Note: the PDK is modified. The flow below ran on ASAP7 with modified .lib files, in which the cells' delays, pin capacitances and power were randomly rescaled. The results are therefore not those of the original ASAP7. The other PDK files (.lef, .gds, wire RC) are unchanged.

### config.mk
export PLATFORM = asap7
export DESIGN_NAME = ctrl_decode_stage
export DESIGN_NICKNAME = d
export VERILOG_FILES = /design/src/rtl/ctrl_decode_stage.sv
export SDC_FILE = /design/constraint.sdc
export NUM_CORES = 1
export LEC_CHECK = 0
export BUFFER_PORTS_ARGS = -buffer_cell BUFx2_ASAP7_75t_R
export CAP_MARGIN = 20
export CELL_PAD_IN_SITES_DETAIL_PLACEMENT = 0
export CELL_PAD_IN_SITES_GLOBAL_PLACEMENT = 2
export CORE_UTILIZATION = 29
export CORNER = WC
export DETAILED_ROUTE_END_ITERATION = 10
export PLACE_DENSITY_LB_ADDON = 0.1
export SKIP_CTS_REPAIR_TIMING = 1
export SYNTH_ARGS = -nofsm -noshare
export SYNTH_HDL_FRONTEND = slang
export SYNTH_SLANG_ARGS = --single-unit
export WC_NLDM_LIB_FILES = /design/modified/asap7sc7p5t_AO_RVT_SS_nldm_211120.lib /design/modified/asap7sc7p5t_INVBUF_RVT_SS_nldm_220122.lib /design/modified/asap7sc7p5t_OA_RVT_SS_nldm_211120.lib /design/modified/asap7sc7p5t_SIMPLE_RVT_SS_nldm_211120.lib /design/modified/asap7sc7p5t_SEQ_RVT_SS_nldm_220123.lib
### constraint.sdc
# times in ps, capacitances in fF
create_clock -name clk -period 580 [get_ports clk]
set_clock_uncertainty 5 [all_clocks]
set_input_delay 29 -clock clk [delete_from_list [all_inputs] [get_ports clk]]
set_output_delay 29 -clock clk [all_outputs]
set_load 5 [all_outputs]
### src/rtl/ctrl_decode_stage.sv
`default_nettype none
// ============================================================================
// Module   : ctrl_decode_stage
// Purpose  : Registered RV32I opcode decoder with a valid/ready handshake.
//            Decodes the full instruction word into a 14-bit control bundle,
//            including optional M-extension and CSR classes and illegal
//            instruction detection. An accepted fence stalls further input
//            for FENCE_CYCLES cycles.
// Revision : 1.0 - initial release
// ----------------------------------------------------------------------------
// Ports:
//   clk        in   core clock
//   reset      in   synchronous, active-high reset
//   in_valid   in   instruction present
//   in_ready   out  stage can accept
//   in_instr   in   32-bit instruction word
//   flush      in   discard held output and abort any fence drain
//   out_valid  out  control bundle valid
//   out_ready  in   downstream accepts
//   out_instr  out  registered copy of the accepted instruction
//   out_ctrl   out  [0]MemtoReg [1]RegWrite [2]MemWrite [3]MemRead
//                   [4]Branch [5]ALUSrc [6]Jump [7]Jalr [8]Lui [9]Auipc
//                   [10]Fence [11]MulDiv [12]Csr [13]Illegal
//   ill_count  out  saturating count of accepted Illegal instructions
// ============================================================================
module ctrl_decode_stage #(
    parameter int ENABLE_M     = 1,
    parameter int ENABLE_CSR   = 1,
    parameter int FENCE_CYCLES = 4,
    parameter int ILL_CNT_W    = 16
) (
    input  logic                 clk,
    input  logic                 reset,
    input  logic                 in_valid,
    output logic                 in_ready,
    input  logic [31:0]          in_instr,
    input  logic                 flush,
    output logic                 out_valid,
    input  logic                 out_ready,
    output logic [31:0]          out_instr,
    output logic [13:0]          out_ctrl,
    output logic [ILL_CNT_W-1:0] ill_count
);

    // Drain counter must hold FENCE_CYCLES; keep at least one bit.
    localparam int CNT_W = (FENCE_CYCLES > 1) ? $clog2(FENCE_CYCLES + 1) : 1;

    // Control bundle bit positions
    localparam int C_MEMTOREG = 0;
    localparam int C_REGWRITE = 1;
    localparam int C_MEMWRITE = 2;
    localparam int C_MEMREAD  = 3;
    localparam int C_BRANCH   = 4;
    localparam int C_ALUSRC   = 5;
    localparam int C_JUMP     = 6;
    localparam int C_JALR     = 7;
    localparam int C_LUI      = 8;
    localparam int C_AUIPC    = 9;
    localparam int C_FENCE    = 10;
    localparam int C_MULDIV   = 11;
    localparam int C_CSR      = 12;
    localparam int C_ILLEGAL  = 13;

    localparam logic [6:0] OPC_LOAD   = 7'b0000011;
    localparam logic [6:0] OPC_STORE  = 7'b0100011;
    localparam logic [6:0] OPC_BRANCH = 7'b1100011;
    localparam logic [6:0] OPC_OPIMM  = 7'b0010011;
    localparam logic [6:0] OPC_OP     = 7'b0110011;
    localparam logic [6:0] OPC_LUI    = 7'b0110111;
    localparam logic [6:0] OPC_AUIPC  = 7'b0010111;
    localparam logic [6:0] OPC_JAL    = 7'b1101111;
    localparam logic [6:0] OPC_JALR   = 7'b1100111;
    localparam logic [6:0] OPC_FENCE  = 7'b0001111;
    localparam logic [6:0] OPC_SYSTEM = 7'b1110011;

    typedef enum logic [0:0] {
        ST_RUN   = 1'b0,
        ST_DRAIN = 1'b1
    } state_t;

    state_t               state_q,  state_d;
    logic [CNT_W-1:0]     cnt_q,    cnt_d;
    logic                 valid_q,  valid_d;
    logic [31:0]          instr_q,  instr_d;
    logic [13:0]          ctrl_q,   ctrl_d;
    logic [ILL_CNT_W-1:0] ill_q,    ill_d;

    logic [13:0]          dec;
    logic                 accept;

    wire  [6:0]           opcode = in_instr[6:0];
    wire  [2:0]           funct3 = in_instr[14:12];
    wire  [6:0]           funct7 = in_instr[31:25];

    // ------------------------------------------------------------------
    // Instruction decode
    // ------------------------------------------------------------------
    always_comb begin
        dec = '0;
        case (opcode)
            OPC_LOAD: begin
                dec[C_MEMTOREG] = 1'b1;
                dec[C_REGWRITE] = 1'b1;
                dec[C_MEMREAD]  = 1'b1;
                dec[C_ALUSRC]   = 1'b1;
            end
            OPC_STORE: begin
                dec[C_MEMWRITE] = 1'b1;
                dec[C_ALUSRC]   = 1'b1;
            end
            OPC_BRANCH: dec[C_BRANCH] = 1'b1;
            OPC_OPIMM: begin
                dec[C_REGWRITE] = 1'b1;
                dec[C_ALUSRC]   = 1'b1;
            end
            OPC_OP: begin
                dec[C_REGWRITE] = 1'b1;
                if (funct7 == 7'b0000001) begin
                    if (ENABLE_M != 0) dec[C_MULDIV]  = 1'b1;
                    else               dec[C_ILLEGAL] = 1'b1;
                end
            end
            OPC_LUI: begin
                dec[C_REGWRITE] = 1'b1;
                dec[C_ALUSRC]   = 1'b1;
                dec[C_LUI]      = 1'b1;
            end
            OPC_AUIPC: begin
                dec[C_REGWRITE] = 1'b1;
                dec[C_ALUSRC]   = 1'b1;
                dec[C_AUIPC]    = 1'b1;
            end
            OPC_JAL: begin
                dec[C_REGWRITE] = 1'b1;
                dec[C_JUMP]     = 1'b1;
            end
            OPC_JALR: begin
                dec[C_REGWRITE] = 1'b1;
                dec[C_ALUSRC]   = 1'b1;
                dec[C_JUMP]     = 1'b1;
                dec[C_JALR]     = 1'b1;
            end
            OPC_FENCE: dec[C_FENCE] = 1'b1;
            OPC_SYSTEM: begin
                // ecall/ebreak (funct3==0) pass through as a NOP
                if (ENABLE_CSR == 0) begin
                    dec[C_ILLEGAL] = 1'b1;
                end else if (funct3 != 3'b000) begin
                    dec[C_CSR]      = 1'b1;
                    dec[C_REGWRITE] = 1'b1;
                end
            end
            default: dec[C_ILLEGAL] = 1'b1;
        endcase
        // An illegal instruction must not trigger any side effect downstream
        if (dec[C_ILLEGAL]) begin
            dec[12:0] = '0;
        end
    end

    // ------------------------------------------------------------------
    // Handshake
    // ------------------------------------------------------------------
    assign in_ready = (state_q == ST_RUN) && (!valid_q || out_ready) && !flush;
    assign accept   = in_valid && in_ready;

    // ------------------------------------------------------------------
    // Next-state logic
    // ------------------------------------------------------------------
    always_comb begin
        state_d = state_q;
        cnt_d   = cnt_q;
        valid_d = valid_q;
        instr_d = instr_q;
        ctrl_d  = ctrl_q;
        ill_d   = ill_q;

        if (accept) begin
            valid_d = 1'b1;
            instr_d = in_instr;
            ctrl_d  = dec;
            if (dec[C_ILLEGAL] && (ill_q != '1)) begin
                ill_d = ill_q + ILL_CNT_W'(1);
            end
        end else if (out_ready) begin
            valid_d = 1'b0;
        end

        // Counter holds the remaining stall cycles; leaving DRAIN on the
        // cycle after it reads 1 gives exactly FENCE_CYCLES stalled cycles.
        case (state_q)
            ST_RUN: begin
                if (accept && dec[C_FENCE] && (FENCE_CYCLES > 0)) begin
                    state_d = ST_DRAIN;
                    cnt_d   = CNT_W'(FENCE_CYCLES);
                end
            end
            ST_DRAIN: begin
                if (cnt_q <= CNT_W'(1)) begin
                    state_d = ST_RUN;
                    cnt_d   = '0;
                end else begin
                    cnt_d   = cnt_q - CNT_W'(1);
                end
            end
            default: begin
                state_d = ST_RUN;
                cnt_d   = '0;
            end
        endcase

        // Flush drops the held bundle and aborts the drain; in_ready is
        // already low so no accept happens this cycle.
        if (flush) begin
            valid_d = 1'b0;
            state_d = ST_RUN;
            cnt_d   = '0;
        end
    end

    // ------------------------------------------------------------------
    // State registers
    // ------------------------------------------------------------------
    always_ff @(posedge clk) begin
        if (reset) begin
            state_q <= ST_RUN;
            cnt_q   <= '0;
            valid_q <= 1'b0;
            instr_q <= '0;
            ctrl_q  <= '0;
            ill_q   <= '0;
        end else begin
            state_q <= state_d;
            cnt_q   <= cnt_d;
            valid_q <= valid_d;
            instr_q <= instr_d;
            ctrl_q  <= ctrl_d;
            ill_q   <= ill_d;
        end
    end

    assign out_valid = valid_q;
    assign out_instr = instr_q;
    assign out_ctrl  = ctrl_q;
    assign ill_count = ill_q;

endmodule
`default_nettype wire
### asap7_excerpts/config.mk
# From asap7/config.mk (excerpt)
# A value set with ?= is a default, which the design's own settings replace.
export DONT_USE_CELLS          = *x1p*_ASAP7* *xp*_ASAP7*
export DONT_USE_CELLS          += SDF* ICG*
export PLACE_DENSITY ?= 0.60
export MIN_ROUTING_LAYER       ?= M2
export MIN_CLK_ROUTING_LAYER   ?= M4
export MAX_ROUTING_LAYER       ?= M7
### asap7_excerpts/tech.lef
# From asap7/lef/asap7_tech_1x_201209.lef (excerpt)
LAYER M1
  TYPE ROUTING ;
  DIRECTION VERTICAL ;
  PITCH 0.036 ;
  WIDTH 0.018 ;
END M1
LAYER M2
  TYPE ROUTING ;
  DIRECTION HORIZONTAL ;
  WIDTH 0.018 ;
  PITCH 0.045 0.036 ;
END M2
LAYER M3
  TYPE ROUTING ;
  DIRECTION VERTICAL ;
  PITCH 0.036 ;
  WIDTH 0.018 ;
END M3
LAYER M4
  TYPE ROUTING ;
  DIRECTION HORIZONTAL ;
  PITCH 0.048 ;
  WIDTH 0.024 ;
END M4
LAYER M5
  TYPE ROUTING ;
  DIRECTION VERTICAL ;
  PITCH 0.048 ;
  WIDTH 0.024 ;
END M5
LAYER M6
  TYPE ROUTING ;
  DIRECTION HORIZONTAL ;
  PITCH 0.064 ;
  WIDTH 0.032 ;
END M6
LAYER M7
  TYPE ROUTING ;
  DIRECTION VERTICAL ;
  PITCH 0.064 ;
  WIDTH 0.032 ;
  TYPE ROUTING ;
  DIRECTION VERTICAL ;
END M7
# From asap7/lef/asap7sc7p5t_28_R_1x_220121a.lef (excerpt)
SITE asap7sc7p5t
  CLASS CORE ;
  SIZE 0.054 BY 0.270 ;
END asap7sc7p5t
### asap7_excerpts/setRC.tcl
# From asap7/setRC.tcl (excerpt)
# kohm/um and fF/um, for estimates until the routed wires are extracted.
set_layer_rc -layer M2 -resistance 4.62311E-02 -capacitance 1.84542E-01
set_layer_rc -layer M3 -resistance 3.63251E-02 -capacitance 1.53955E-01
set_layer_rc -layer M4 -resistance 2.03083E-02 -capacitance 1.89434E-01
set_layer_rc -layer M5 -resistance 1.93005E-02 -capacitance 1.71593E-01
set_layer_rc -layer M6 -resistance 1.18619E-02 -capacitance 1.76146E-01
set_layer_rc -layer M7 -resistance 1.25311E-02 -capacitance 1.47030E-01
set_wire_rc -signal -resistance 3.23151E-02 -capacitance 1.73323E-01
set_wire_rc -clock -resistance 5.13971E-02 -capacitance 1.44549E-01
### asap7_excerpts/modified/cells.lib
/* Modified .lib (not the original ASAP7 values) */
/* An excerpt, not the whole library; the values are the modified ones that the flow read. It holds,
   for a selection of cell families, the type with the most total area after synthesis of run 1.
   Some cells of the worst setup path after layout of run 1 are included. Delay tables are given for
   some arcs of that path, cut to the rows and columns near its slews and loads. Where several
   tables fit an arc's edges, the slowest sets its delay; tables that set no delay on this path are
   left out. The other tables are samples, cut to their first index points. Units and nominal
   conditions, the same in each file, are given once. Everything else is left out. */
/* /design/modified/asap7sc7p5t_AO_RVT_SS_nldm_211120.lib (modified) */
library (asap7sc7p5t_AO_RVT_SS_nldm_211120) {
  delay_model : table_lookup;
  capacitive_load_unit (1,ff);
  leakage_power_unit : "1pW";
  time_unit : "1ps";
  voltage_unit : "1V";
  nom_voltage : 0.63;
  lu_table_template (delay_template_7x7_x1) {
    variable_1 : input_net_transition;
    variable_2 : total_output_net_capacitance;
  }
  cell (AO21x1_ASAP7_75t_R) {
    area : 0.08748;
    leakage_power () {
      value : 2393.36;
    }
    pin (Y) {
      direction : output;
      function : "(A1 * A2) + (B)";
    }
    pin (A1) {
      direction : input;
      capacitance : 0.349864;
    }
    pin (A2) {
      direction : input;
      capacitance : 0.359211;
    }
    pin (B) {
      direction : input;
      capacitance : 0.359816;
    }
  }
  cell (AOI21x1_ASAP7_75t_R) {
    area : 0.11664;
    pin (Y) {
      direction : output;
      function : "(!A1 * !B) + (!A2 * !B)";
      timing () {
        related_pin : "A2";
        timing_sense : negative_unate;
        timing_type : combinational;
        cell_rise (delay_template_7x7_x1) {
          index_1 ("10, 20");
          index_2 ("0.36, 0.72, 1.44");
          values ( \
            "12.5168, 14.6288, 18.7896", \
            "14.7816, 16.9399, 21.0995" \
          );
        }
      }
    }
    pin (A1) {
      direction : input;
      capacitance : 0.700026;
    }
    pin (A2) {
      direction : input;
      capacitance : 0.602039;
    }
    pin (B) {
      direction : input;
      capacitance : 0.725118;
    }
  }
}
/* /design/modified/asap7sc7p5t_INVBUF_RVT_SS_nldm_220122.lib (modified) */
library (asap7sc7p5t_INVBUF_RVT_SS_nldm_211120) {
  lu_table_template (delay_template_7x7_x1) {
    variable_1 : input_net_transition;
    variable_2 : total_output_net_capacitance;
  }
  power_lut_template (power_template_7x7_x1) {
    variable_1 : input_transition_time;
    variable_2 : total_output_net_capacitance;
  }
  cell (BUFx2_ASAP7_75t_R) {
    area : 0.0729;
    leakage_power () {
      value : 2659.12;
    }
    pin (Y) {
      direction : output;
      function : "A";
      internal_power () {
        related_pin : "A";
        rise_power (power_template_7x7_x1) {
          index_1 ("5, 10, 20");
          index_2 ("1.44, 2.88");
          values ( \
            "0.116394, 0.121695", \
            "0.114785, 0.119909", \
            "0.111245, 0.115586" \
          );
        }
      }
    }
    pin (A) {
      direction : input;
      capacitance : 0.49637;
    }
  }
  cell (BUFx6f_ASAP7_75t_R) {
    area : 0.1458;
    pin (Y) {
      direction : output;
      function : "A";
      timing () {
        related_pin : "A";
        timing_sense : positive_unate;
        timing_type : combinational;
        cell_fall (delay_template_7x7_x1) {
          index_1 ("20, 40");
          index_2 ("2.88, 5.76");
          values ( \
            "32.8413, 36.6994", \
            "40.6852, 44.5697" \
          );
        }
      }
    }
    pin (A) {
      direction : input;
      capacitance : 1.09686;
    }
  }
  cell (INVx1_ASAP7_75t_R) {
    area : 0.04374;
    leakage_power () {
      value : 954.663;
    }
    pin (Y) {
      direction : output;
      function : "!A";
      timing () {
        related_pin : "A";
        timing_sense : negative_unate;
        timing_type : combinational;
        cell_rise (delay_template_7x7_x1) {
          index_1 ("5, 10");
          index_2 ("0.72, 1.44");
          values ( \
            "9.93603, 14.6233", \
            "11.7055, 16.4251" \
          );
        }
      }
    }
    pin (A) {
      direction : input;
      capacitance : 0.503526;
    }
  }
}
/* /design/modified/asap7sc7p5t_OA_RVT_SS_nldm_211120.lib (modified) */
library (asap7sc7p5t_OA_RVT_SS_nldm_211120) {
  lu_table_template (delay_template_7x7_x1) {
    variable_1 : input_net_transition;
    variable_2 : total_output_net_capacitance;
  }
  power_lut_template (power_template_7x7_x1) {
    variable_1 : input_transition_time;
    variable_2 : total_output_net_capacitance;
  }
  cell (OA211x2_ASAP7_75t_R) {
    area : 0.11664;
    leakage_power () {
      value : 3097.71;
    }
    pin (Y) {
      direction : output;
      function : "(A1 * B * C) + (A2 * B * C)";
      internal_power () {
        related_pin : "C";
        when : "(!A1 * A2 * B)";
        rise_power (power_template_7x7_x1) {
          index_1 ("5, 10");
          index_2 ("1.44, 2.88");
          values ( \
            "0.109595, 0.112467", \
            "0.10908, 0.11196" \
          );
        }
      }
    }
    pin (A1) {
      direction : input;
      capacitance : 0.452518;
    }
    pin (A2) {
      direction : input;
      capacitance : 0.481403;
    }
    pin (B) {
      direction : input;
      capacitance : 0.364942;
    }
    pin (C) {
      direction : input;
      capacitance : 0.375156;
    }
  }
  cell (OA21x2_ASAP7_75t_R) {
    area : 0.10206;
    pin (Y) {
      direction : output;
      function : "(A1 * B) + (A2 * B)";
      timing () {
        related_pin : "B";
        timing_sense : positive_unate;
        timing_type : combinational;
        when : "(A1 * !A2)";
        cell_rise (delay_template_7x7_x1) {
          index_1 ("10, 20, 40");
          index_2 ("1.44, 2.88");
          values ( \
            "36.0089, 42.3699", \
            "38.7618, 45.135", \
            "44.2063, 50.5757" \
          );
        }
      }
    }
    pin (A1) {
      direction : input;
      capacitance : 0.513005;
    }
    pin (A2) {
      direction : input;
      capacitance : 0.542924;
    }
    pin (B) {
      direction : input;
      capacitance : 0.531608;
    }
  }
}
/* /design/modified/asap7sc7p5t_SIMPLE_RVT_SS_nldm_211120.lib (modified) */
library (asap7sc7p5t_SIMPLE_RVT_SS_nldm_211120) {
  lu_table_template (delay_template_7x7_x1) {
    variable_1 : input_net_transition;
    variable_2 : total_output_net_capacitance;
  }
  cell (AND3x1_ASAP7_75t_R) {
    area : 0.08748;
    leakage_power () {
      value : 1914.91;
    }
    pin (Y) {
      direction : output;
      function : "(A * B * C)";
    }
    pin (A) {
      direction : input;
      capacitance : 0.537695;
    }
    pin (B) {
      direction : input;
      capacitance : 0.50091;
    }
    pin (C) {
      direction : input;
      capacitance : 0.500136;
    }
  }
  cell (AND4x2_ASAP7_75t_R) {
    area : 0.11664;
    pin (Y) {
      direction : output;
      function : "(A * B * C * D)";
      timing () {
        related_pin : "A";
        timing_sense : positive_unate;
        timing_type : combinational;
        cell_fall (delay_template_7x7_x1) {
          index_1 ("40, 80, 160");
          index_2 ("2.88, 5.76, 11.52");
          values ( \
            "41.5325, 49.2872, 63.7231", \
            "51.6633, 59.7495, 74.2644", \
            "64.4832, 73.0132, 87.9121" \
          );
        }
      }
    }
    pin (A) {
      direction : input;
      capacitance : 0.54088;
    }
    pin (B) {
      direction : input;
      capacitance : 0.499942;
    }
    pin (C) {
      direction : input;
      capacitance : 0.496386;
    }
    pin (D) {
      direction : input;
      capacitance : 0.513705;
    }
  }
  cell (NAND2x1_ASAP7_75t_R) {
    area : 0.08748;
    leakage_power () {
      value : 2294.78;
    }
    pin (Y) {
      direction : output;
      function : "(!A) + (!B)";
      timing () {
        related_pin : "A";
        timing_sense : negative_unate;
        timing_type : combinational;
        cell_rise (delay_template_7x7_x1) {
          index_1 ("5, 10, 20");
          index_2 ("0.72, 1.44, 2.88");
          values ( \
            "12.8318, 16.9005, 24.8667", \
            "14.2412, 18.345, 26.3441", \
            "17.2739, 21.3527, 29.3521" \
          );
        }
      }
    }
    pin (A) {
      direction : input;
      capacitance : 0.952646;
    }
    pin (B) {
      direction : input;
      capacitance : 0.952177;
    }
  }
  cell (NOR2x1_ASAP7_75t_R) {
    area : 0.08748;
    leakage_power () {
      value : 1961.17;
    }
    pin (Y) {
      direction : output;
      function : "(!A * !B)";
      timing () {
        related_pin : "A";
        timing_sense : negative_unate;
        timing_type : combinational;
        cell_rise (delay_template_7x7_x1) {
          index_1 ("5, 10, 20");
          index_2 ("0.72, 1.44, 2.88");
          values ( \
            "18.1281, 24.1732, 36.1316", \
            "20.2498, 26.3398, 38.3473", \
            "23.9229, 30.0583, 42.1388" \
          );
        }
      }
    }
    pin (A) {
      direction : input;
      capacitance : 0.930803;
    }
    pin (B) {
      direction : input;
      capacitance : 0.946097;
    }
  }
  cell (OR2x2_ASAP7_75t_R) {
    area : 0.08748;
    leakage_power () {
      value : 3824.71;
    }
    pin (Y) {
      direction : output;
      function : "(A) + (B)";
    }
    pin (A) {
      direction : input;
      capacitance : 0.463573;
    }
    pin (B) {
      direction : input;
      capacitance : 0.477085;
    }
  }
  cell (OR4x1_ASAP7_75t_R) {
    area : 0.10206;
    pin (Y) {
      direction : output;
      function : "(A) + (B) + (C) + (D)";
      timing () {
        related_pin : "A";
        timing_sense : positive_unate;
        timing_type : combinational;
        cell_fall (delay_template_7x7_x1) {
          index_1 ("20, 40, 80");
          index_2 ("1.44, 2.88");
          values ( \
            "91.531, 107.297", \
            "99.1113, 114.846", \
            "114.989, 130.976" \
          );
        }
      }
    }
    pin (A) {
      direction : input;
      capacitance : 0.542908;
    }
    pin (B) {
      direction : input;
      capacitance : 0.499682;
    }
    pin (C) {
      direction : input;
      capacitance : 0.495736;
    }
    pin (D) {
      direction : input;
      capacitance : 0.514447;
    }
  }
}
/* /design/modified/asap7sc7p5t_SEQ_RVT_SS_nldm_220123.lib (modified) */
library (asap7sc7p5t_SEQ_RVT_SS_nldm_220123) {
  lu_table_template (delay_template_7x7) {
    variable_1 : input_net_transition;
    variable_2 : total_output_net_capacitance;
  }
  power_lut_template (passive_power_template_7x1) {
    variable_1 : input_transition_time;
  }
  cell (DFFHQNx1_ASAP7_75t_R) {
    area : 0.2916;
    leakage_power () {
      value : 5477.94;
    }
    pin (QN) {
      direction : output;
      function : "IQN";
      timing () {
        related_pin : "CLK";
        timing_sense : non_unate;
        timing_type : rising_edge;
        cell_fall (delay_template_7x7) {
          index_1 ("10, 20, 40");
          index_2 ("0.72, 1.44");
          values ( \
            "73.5864, 82.2225", \
            "77.35, 85.9861", \
            "84.4549, 93.0868" \
          );
        }
      }
    }
    pin (CLK) {
      direction : input;
      capacitance : 0.406441;
      internal_power () {
        when : "(!D * !QN)";
        fall_power (passive_power_template_7x1) {
          index_1 ("5, 10");
          values ( \
            "0.356529, 0.354867" \
          );
        }
      }
    }
    pin (D) {
      direction : input;
      capacitance : 0.477501;
    }
    ff (IQN,IQNN) {
      clocked_on : "CLK";
      next_state : "!D";
    }
  }
}
# results with the modified .lib
# Use of the excerpt's cells after synthesis of run 1
# synth_cell_usage
lib_cell	count	total_area_um2
DFFHQNx1	66	19.246
OA211x2	40	4.666
BUFx2	56	4.082
INVx1	74	3.237
OR2x2	31	2.712
AO21x1	20	1.750
AND3x1	17	1.487
NAND2x1	13	1.137
NOR2x1	13	1.137
OA21x2	10	1.021
AOI21x1	6	0.700
OR4x1	6	0.612
BUFx6f	4	0.583
types not in the excerpt (13)	44	4.957
total	400	47.327

# Slew, load and delay along the final worst setup path of run 1
# Loads are pin plus wire capacitance. Wire resistance can move a delay away from a plain table lookup.
# layout_path_start
path_kind	register to register
launch_clock_arrival_ps	103.2
# layout_arcs
lib_cell	arc	edge_in_out	wire_delay_in_ps	input_transition_ps	fanout	load_fF	cell_delay_ps	t_out_ps
DFFHQNx1	CLK->QN	rise->fall	0.0	33.9	2	1.34	89.6	192.8
OR3x1	C->Y	fall->fall	0.1	40.0	2	1.30	84.8	277.7
OR5x1	B->Y	fall->fall	0.1	38.6	2	1.33	117.8	395.6
OR4x1	A->Y	fall->fall	0.1	51.4	2	1.46	103.8	499.5
AND4x2	A->Y	fall->fall	0.1	48.2	6	5.14	49.0	548.7
BUFx6f	A->Y	fall->fall	1.3	34.8	7	4.49	40.7	590.7
AOI21x1	A2->Y	fall->rise	0.3	17.8	1	0.61	15.7	606.7
OA21x2	B->Y	rise->rise	0.0	34.4	1	0.54	38.7	645.5
# layout_capture
arrival_time_ps	645.5
t_required_ps	658.5
slack_ps	13.0

# results with the modified .lib
==> results.txt, run 1 <==
IO buf count: 100
1st-pass router iterations: 3
max-cap viol count: 0
worst slew pin tran: 257 ps
chip height: 14.8 um
worst IR drop on VDD: 0.760 mV
fin area: 56.9 um^2
GRT Util Overall: 6.02%
Initial Util: 29.3%
Synth-to-Final Area Change: 20.3%
crit path kind: flip-flop to flip-flop
total power draw: 205 uW
fin crit share: 97.8%
Clock transition at path regs: 36 ps
fillcell total: 863
HP Class: primary input to flip-flop
CP Data Arrival Time: 646 ps
routability-driven placement congestion ratio: 0.532
largest net degree at the start of global routing: 53
TritonCTS Sinks: 66
f_max: 1.76 GHz
sequential share of the synthesized area: 40.7%
CP Capture Type: flip-flop
die width: 14.8 um
Rows: 47
cell count after synthesis: 400
crit start category: flip-flop
Synth Flop Type: DFFHQNx1
commonest cells after routing, fill and taps aside: BUFx2 (121), INVx1 (73), DFFHQNx1 (66), OA211x2 (40), OR2x2 (31)
Routed Antenna Nets: 0
minimum clock period: 567 ps
Synth cell types: 26
Post-Syn Area: 47.3 um^2
Synth Area per Inst: 0.118 um^2
Num CTS Buffers: 9
Worst-Skew Late Latency: 104 ps
dpl ws: -19.4 ps
most common cell after layout, fill and taps aside: BUFx2
DR vias/cell: 6.13
largest area contributor in the netlist: DFFHQNx1
die area: 218 um^2
final WL: 1070 um
initial drt markers: 47
GRT overflow: 0
share of layout cells above drive strength 1: 48.8%
H-tree levels: 3
Power per Cell Area: 3590 nW/um^2
leakage power: 1.12 uW
HPWL after detailed placement: 761 um
CTS root buf: BUFx4
top-area cell type share of the netlist area: 40.7%
CP Max Fanout: 7
Clock Tree Buf Depth: 2
Final Hold Viols: 0
Core ar.: 162 um^2
Total Neg Setup Slack: 0 ps
Ys Warns: 1
ANT cells: 0
vias in the first global route: 3255
Slew Limit Fails: 0
Nets: 516
Synth Register Bits: 66
worst rel slew slack: 19.7%
Top Ports: 101
DRC Markers: 0
Net Count, Synth: 437
Critical Path RT: 659 ps
top area cells in the synthesized netlist: DFFHQNx1 (41%), OA211x2 (9.9%), BUFx2 (8.6%)
Avg WL per Cell: 1.86 um
CTS tree: done
Async S/R FF share, synth: 0%
final setup vio count: 0
worst setup margin: 13.0 ps
cell area after placement: 53.3 um^2
status: complete, no violations
via count: 3546
first-pass GRT wire length: 1600 um
-- registers in the layout, summed over array words and instances, names as in the netlist --
name,count
cnt_q,3
ill_count,16
out_ctrl,13
out_instr,32
out_valid,1
state_q,1
-- metrics by stage --
stage	util, %	hold slack (ps)	cells
finish	35.2	5.50	578
global route	35.2	2.20	578
CTS	34.2	-41.5	557
detailed placement	33.0	76.5	541
global placement	33.0	76.7	541
floorplan	-	52.2	400
-- kinds of logic (layout without fill, tap and decap cells) --
group,Yosys count,count (layout),synth area share [%]
AO/OA/AOI/OAI,85,85,20.1
buffers and inverters,135,218,16.9
flip-flops,66,66,40.7
AND/OR/NAND/NOR,114,115,22.2
-- metal layers --
metal | global-route usage (%) | wire, um | vias up
M4 | 2.84 | 86 | 65
M6 | 0 | 0 | 0
M7 | 0 | 0 | -
M5 | 2.86 | 58 | 0
M1 | - | - | 1434
M2 | 13.4 | 462 | 1861
M3 | 10.7 | 467 | 186
-- area by class of cell --
class / count / area, um^2 / share of cell area [%]
multi-input cells: 200 / 20.2 / 35.4
flip-flops and latches: 66 / 19.2 / 33.8
repair buffers: 128 / 9.52 / 16.7
inverters: 74 / 3.25 / 5.71
well taps: 94 / 2.74 / 4.81
clock buffers: 16 / 2.00 / 3.51
-- critical path, stage by stage (launching register included) --
cell and delay (ps):
DFFHQNx1 90, OR3x1 85, OR5x1 118, OR4x1 104, AND4x2 49, BUFx6f 41
AOI21x1 16, OA21x2 39
-- synthesized netlist by cell type, types with 7 or more instances --
master	instances
AND2x2	8
AND3x1	17
AND4x1	7
AO21x1	20
BUFx2	56
DFFHQNx1	66
INVx1	74
NAND2x1	13
NOR2x1	13
OA211x2	40
OA21x2	10
OR2x2	31
OR3x1	11
-- where the power goes --
part	switching, uW	leakage (uW)	internal (uW)
logic	22.2	0.762	15.9
registers	1.20	0.305	87.7
clock network	34.8	0.0495	41.7
total	58.2	1.12	145
-- final timing paths --
| kind | start | endpoint | slack, ps | cells past startpoint |
|---|---|---|---|---|
| worst max-delay path | ill_count[10] | ill_count[0] | 13 | 7 |
| worst min-delay path | reset | out_ctrl[5] | 6 | 3 |
| worst max register to register | ill_count[10] | ill_count[0] | 13 | 7 |
| worst min register to register | ill_count[12] | ill_count[12] | 75 | 1 |
Note: power is estimated with default switching activity, not from simulation.
==> run 2, diff against run 1 <==
- ABC_AREA: unset -> 1
- CORE_UTILIZATION: 29 -> 33
- clock period: 580 -> 630 ps (I/O delays scaled with it)
# results with the modified .lib
==> run 2 against run 1 <==
Against the previous run:
- critical path depth is 4 higher
- non-clock buffer count is 15 higher
- die area is 2.5% lower
- total power is 4.3% lower
- synthesized area is 10% higher
- design area is 15% higher
- routed wire length is 3.7% higher
- global-route usage is 0.70 points higher
- synthesized cell count is 9.8% higher
- core utilization is 6.9 points higher
- worst hold slack better by 9.5 ps
- critical path type unchanged
- critical endpoint is now ill_count[9]
- highest routed layer unchanged
==> results.txt, run 2 <==
XOR/XNOR share of the synthesized area: 3.38% (was 0%)
CP cell instances: NOR2x2 -> NAND2x2 -> NOR2x2 -> NAND3x2 -> INVx4 -> NAND2x1 -> INVx2 -> AOI21x1 -> BUFx6f -> NAND2x1 -> AOI21x1 (was OR3x1 -> OR5x1 -> OR4x1 -> AND4x2 -> BUFx6f -> AOI21x1 -> OA21x2)
commonest cells after routing, fill and taps aside: BUFx2 (141), INVx1 (106), OA21x2 (68), DFFHQNx1 (66), NAND2x1 (46) (was BUFx2 (121), INVx1 (73), DFFHQNx1 (66), OA211x2 (40), OR2x2 (31))
Largest register FFs: 32 (unchanged)
Nets: 604 (was 516)
CTS root buf: BUFx4 (unchanged)
initial drt markers: 38 (was 47)
share of layout cells above drive strength 1: 46.2% (was 48.8%)
final WL: 1110 um (was 1070 um)
count leader, synth: INVx1 (unchanged)
top-area cell type share of the netlist area: 36.8% (was 40.7%)
Async S/R FF share, synth: 0% (unchanged)
GRT Util Overall: 6.72% (was 6.02%)
Post-Syn Area: 52.3 um^2 (was 47.3 um^2)
Clock transition at path regs: 36 ps (about the same)
fin crit share: 82.3% (was 97.8%)
Num CTS Buffers: 9 (unchanged)
GRT overflow: 0 (unchanged)
Initial Util: 33.6% (was 29.3%)
Routed Antenna Nets: 0 (unchanged)
Worst-Skew Late Latency: 104 ps (about the same)
1st-pass router iterations: 3 (unchanged)
Critical Path RT: 704 ps (was 659 ps)
cell area after placement: 60.5 um^2 (was 53.3 um^2)
Worst path top cell family by delay: simple AND/OR/NAND/NOR gates (unchanged)
Top Ports: 101 (unchanged)
fillcell total: 823 (was 863)
worst rel slew slack: 25.7% (was 19.7%)
chip height: 14.6 um (was 14.8 um)
CTS tree: done (unchanged)
synthesized-area fraction occupied by adder cells: 0% (unchanged)
die width: 14.6 um (was 14.8 um)
final setup vio count: 0 (unchanged)
ANT cells: 0 (unchanged)
f_max: 1.93 GHz (was 1.76 GHz)
compound-gate portion of the synthesized area: 28.4% (was 20.1%)
most common cell after layout, fill and taps aside: BUFx2 (unchanged)
Synth Area per Inst: 0.119 um^2 (was 0.118 um^2)
fin area: 65.6 um^2 (was 56.9 um^2)
H-tree levels: 3 (unchanged)
Ys Warns: 1 (unchanged)
worst IR drop on VDD: 0.694 mV (was 0.760 mV)
Final Hold Viols: 0 (unchanged)
Avg WL per Cell: 1.68 um (was 1.86 um)
largest net degree at the start of global routing: 41 (was 53)
M4 WL: 63 um (was 86 um)
Core ar.: 156 um^2 (was 162 um^2)
Synth Flop Type: DFFHQNx1 (unchanged)
vias in the first global route: 3677 (was 3255)
Simple-Gate Fraction of Synth Area: 17.7% (was 22.2%)
wire length on M2: 507 um (was 462 um)
area taken by multi-input logic gates: 25.8 um^2 (was 20.2 um^2)
M3 WL: 478 um (was 467 um)
top area cells in the synthesized netlist: DFFHQNx1 (37%), OA21x2 (13%), AOI21x1 (9.1%) (was DFFHQNx1 (41%), OA211x2 (9.9%), BUFx2 (8.6%))
crit start category: flip-flop (unchanged)
Net Count, Synth: 476 (was 437)
status: complete, no violations (unchanged)
HPWL after detailed placement: 799 um (was 761 um)
Rows: 46 (was 47)
leakage power: 1.24 uW (was 1.12 uW)
Synth cell types: 27 (was 26)
routability-driven placement congestion ratio: 0.523 (was 0.532)
max-cap viol count: 0 (unchanged)
unrepaired setup endpoints after global routing: no
Synth-to-Final Area Change: 25.5% (was 20.3%)
WP buf/inv: 3 (was 1)
Slew Limit Fails: 0 (unchanged)
worst setup margin: 112 ps (was 13.0 ps)
largest area contributor in the netlist: DFFHQNx1 (unchanged)
dpl ws: 119 ps (was -19.4 ps)
Synth Register Bits: 66 (unchanged)
combinational family with the most area after synthesis: compound AO/OA/AOI/OAI gates (was simple AND/OR/NAND/NOR gates)
CP Capture Type: flip-flop (unchanged)
HP Class: primary input to flip-flop (unchanged)
crit path max-delay cell type: DFFHQNx1 (was OR5x1)
Reg area: 19.2 um^2 (unchanged)
DRC Markers: 0 (unchanged)
crit path kind: flip-flop to flip-flop (unchanged)
worst slew pin tran: 238 ps (was 257 ps)
die area: 213 um^2 (was 218 um^2)
leading cell types by count after synthesis: INVx1 (107), OA21x2 (68), DFFHQNx1 (66), NAND2x1 (46), AOI21x1 (41) (was INVx1 (74), DFFHQNx1 (66), BUFx2 (56), OA211x2 (40), OR2x2 (31))
DR vias/cell: 5.67 (was 6.13)
sequential share of the synthesized area: 36.8% (was 40.7%)
CP Data Arrival Time: 592 ps (was 646 ps)
Hold WS: 15.0 ps (was 5.50 ps)
via count: 3764 (was 3546)
Power per Cell Area: 2990 nW/um^2 (was 3590 nW/um^2)
crit-path max cell delay: 120 ps (was 118 ps)
first-pass GRT wire length: 1790 um (was 1600 um)
Clock Tree Buf Depth: 2 (unchanged)
cell count after synthesis: 439 (was 400)
TritonCTS Sinks: 66 (unchanged)
IO buf count: 100 (unchanged)
minimum clock period: 518 ps (was 567 ps)
CP Max Fanout: 8 (was 7)
Total Neg Setup Slack: 0 ps (unchanged)
run 2: tightest hold or removal path: cells and delay by family:
family                 cells  cell delay (ps)
AO/OA/AOI/OAI              1               14
buffers and inverters      3               77
AND/OR/NAND/NOR            1               27
run 2: where the power goes:
group / switching (uW) / internal [uW] / total, uW
sequential: 1.39 / 81.0 / 82.7
clock: 34.0 / 39.1 / 73.1
combinational: 23.8 / 15.4 / 40.1
total: 59.2 / 136 / 196
run 2: kinds of logic (layout without fill, tap and decap cells):
logic type,count (synthesis),count (layout)
simple gates,89,89
xor+xnor,11,11
flops,66,66
buf+inv,141,274
compound gates,132,132
run 2: path summary, 6_finish.rpt:
kind | endpoint | slack (ps) | start | depth (start not counted)
setup / recovery | ill_count[9] | 112 | ill_count[0] | 11
hold / removal | state_q | 15 | flush | 5
setup reg to reg | ill_count[9] | 112 | ill_count[0] | 11
hold reg to reg | out_ctrl[9] | 77 | out_ctrl[9] | 1
run 2: area by class of cell:
cell class | count | area share [%]
clock buffers | 15 | 3.05
inverters | 115 | 7.94
clock inverters | 1 | 0.111
repair buffers | 143 | 16.1
well taps | 92 | 4.09
flip-flops and latches | 66 | 29.3
multi-input cells | 232 | 39.4
run 2: metrics by stage:
stage	power, uW	util [%]	std cells
2_1_floorplan	114	-	439
3_3_place_gp	123	38.9	608
3_5_place_dp	123	38.9	608
4_1_cts	196	40.2	624
5_1_grt	204	42.1	664
6_report	196	42.1	664
run 2: layer usage:
layer  vias to the layer above  GRT usage, %  share of wire (%)
M7                           -             0                  0
M6                           0             0                  0
M5                           0          3.66                5.7
M4                          72          2.19                5.7
M3                         146          11.7                 43
M2                        1946          15.6                 46
M1                        1600             -                  -
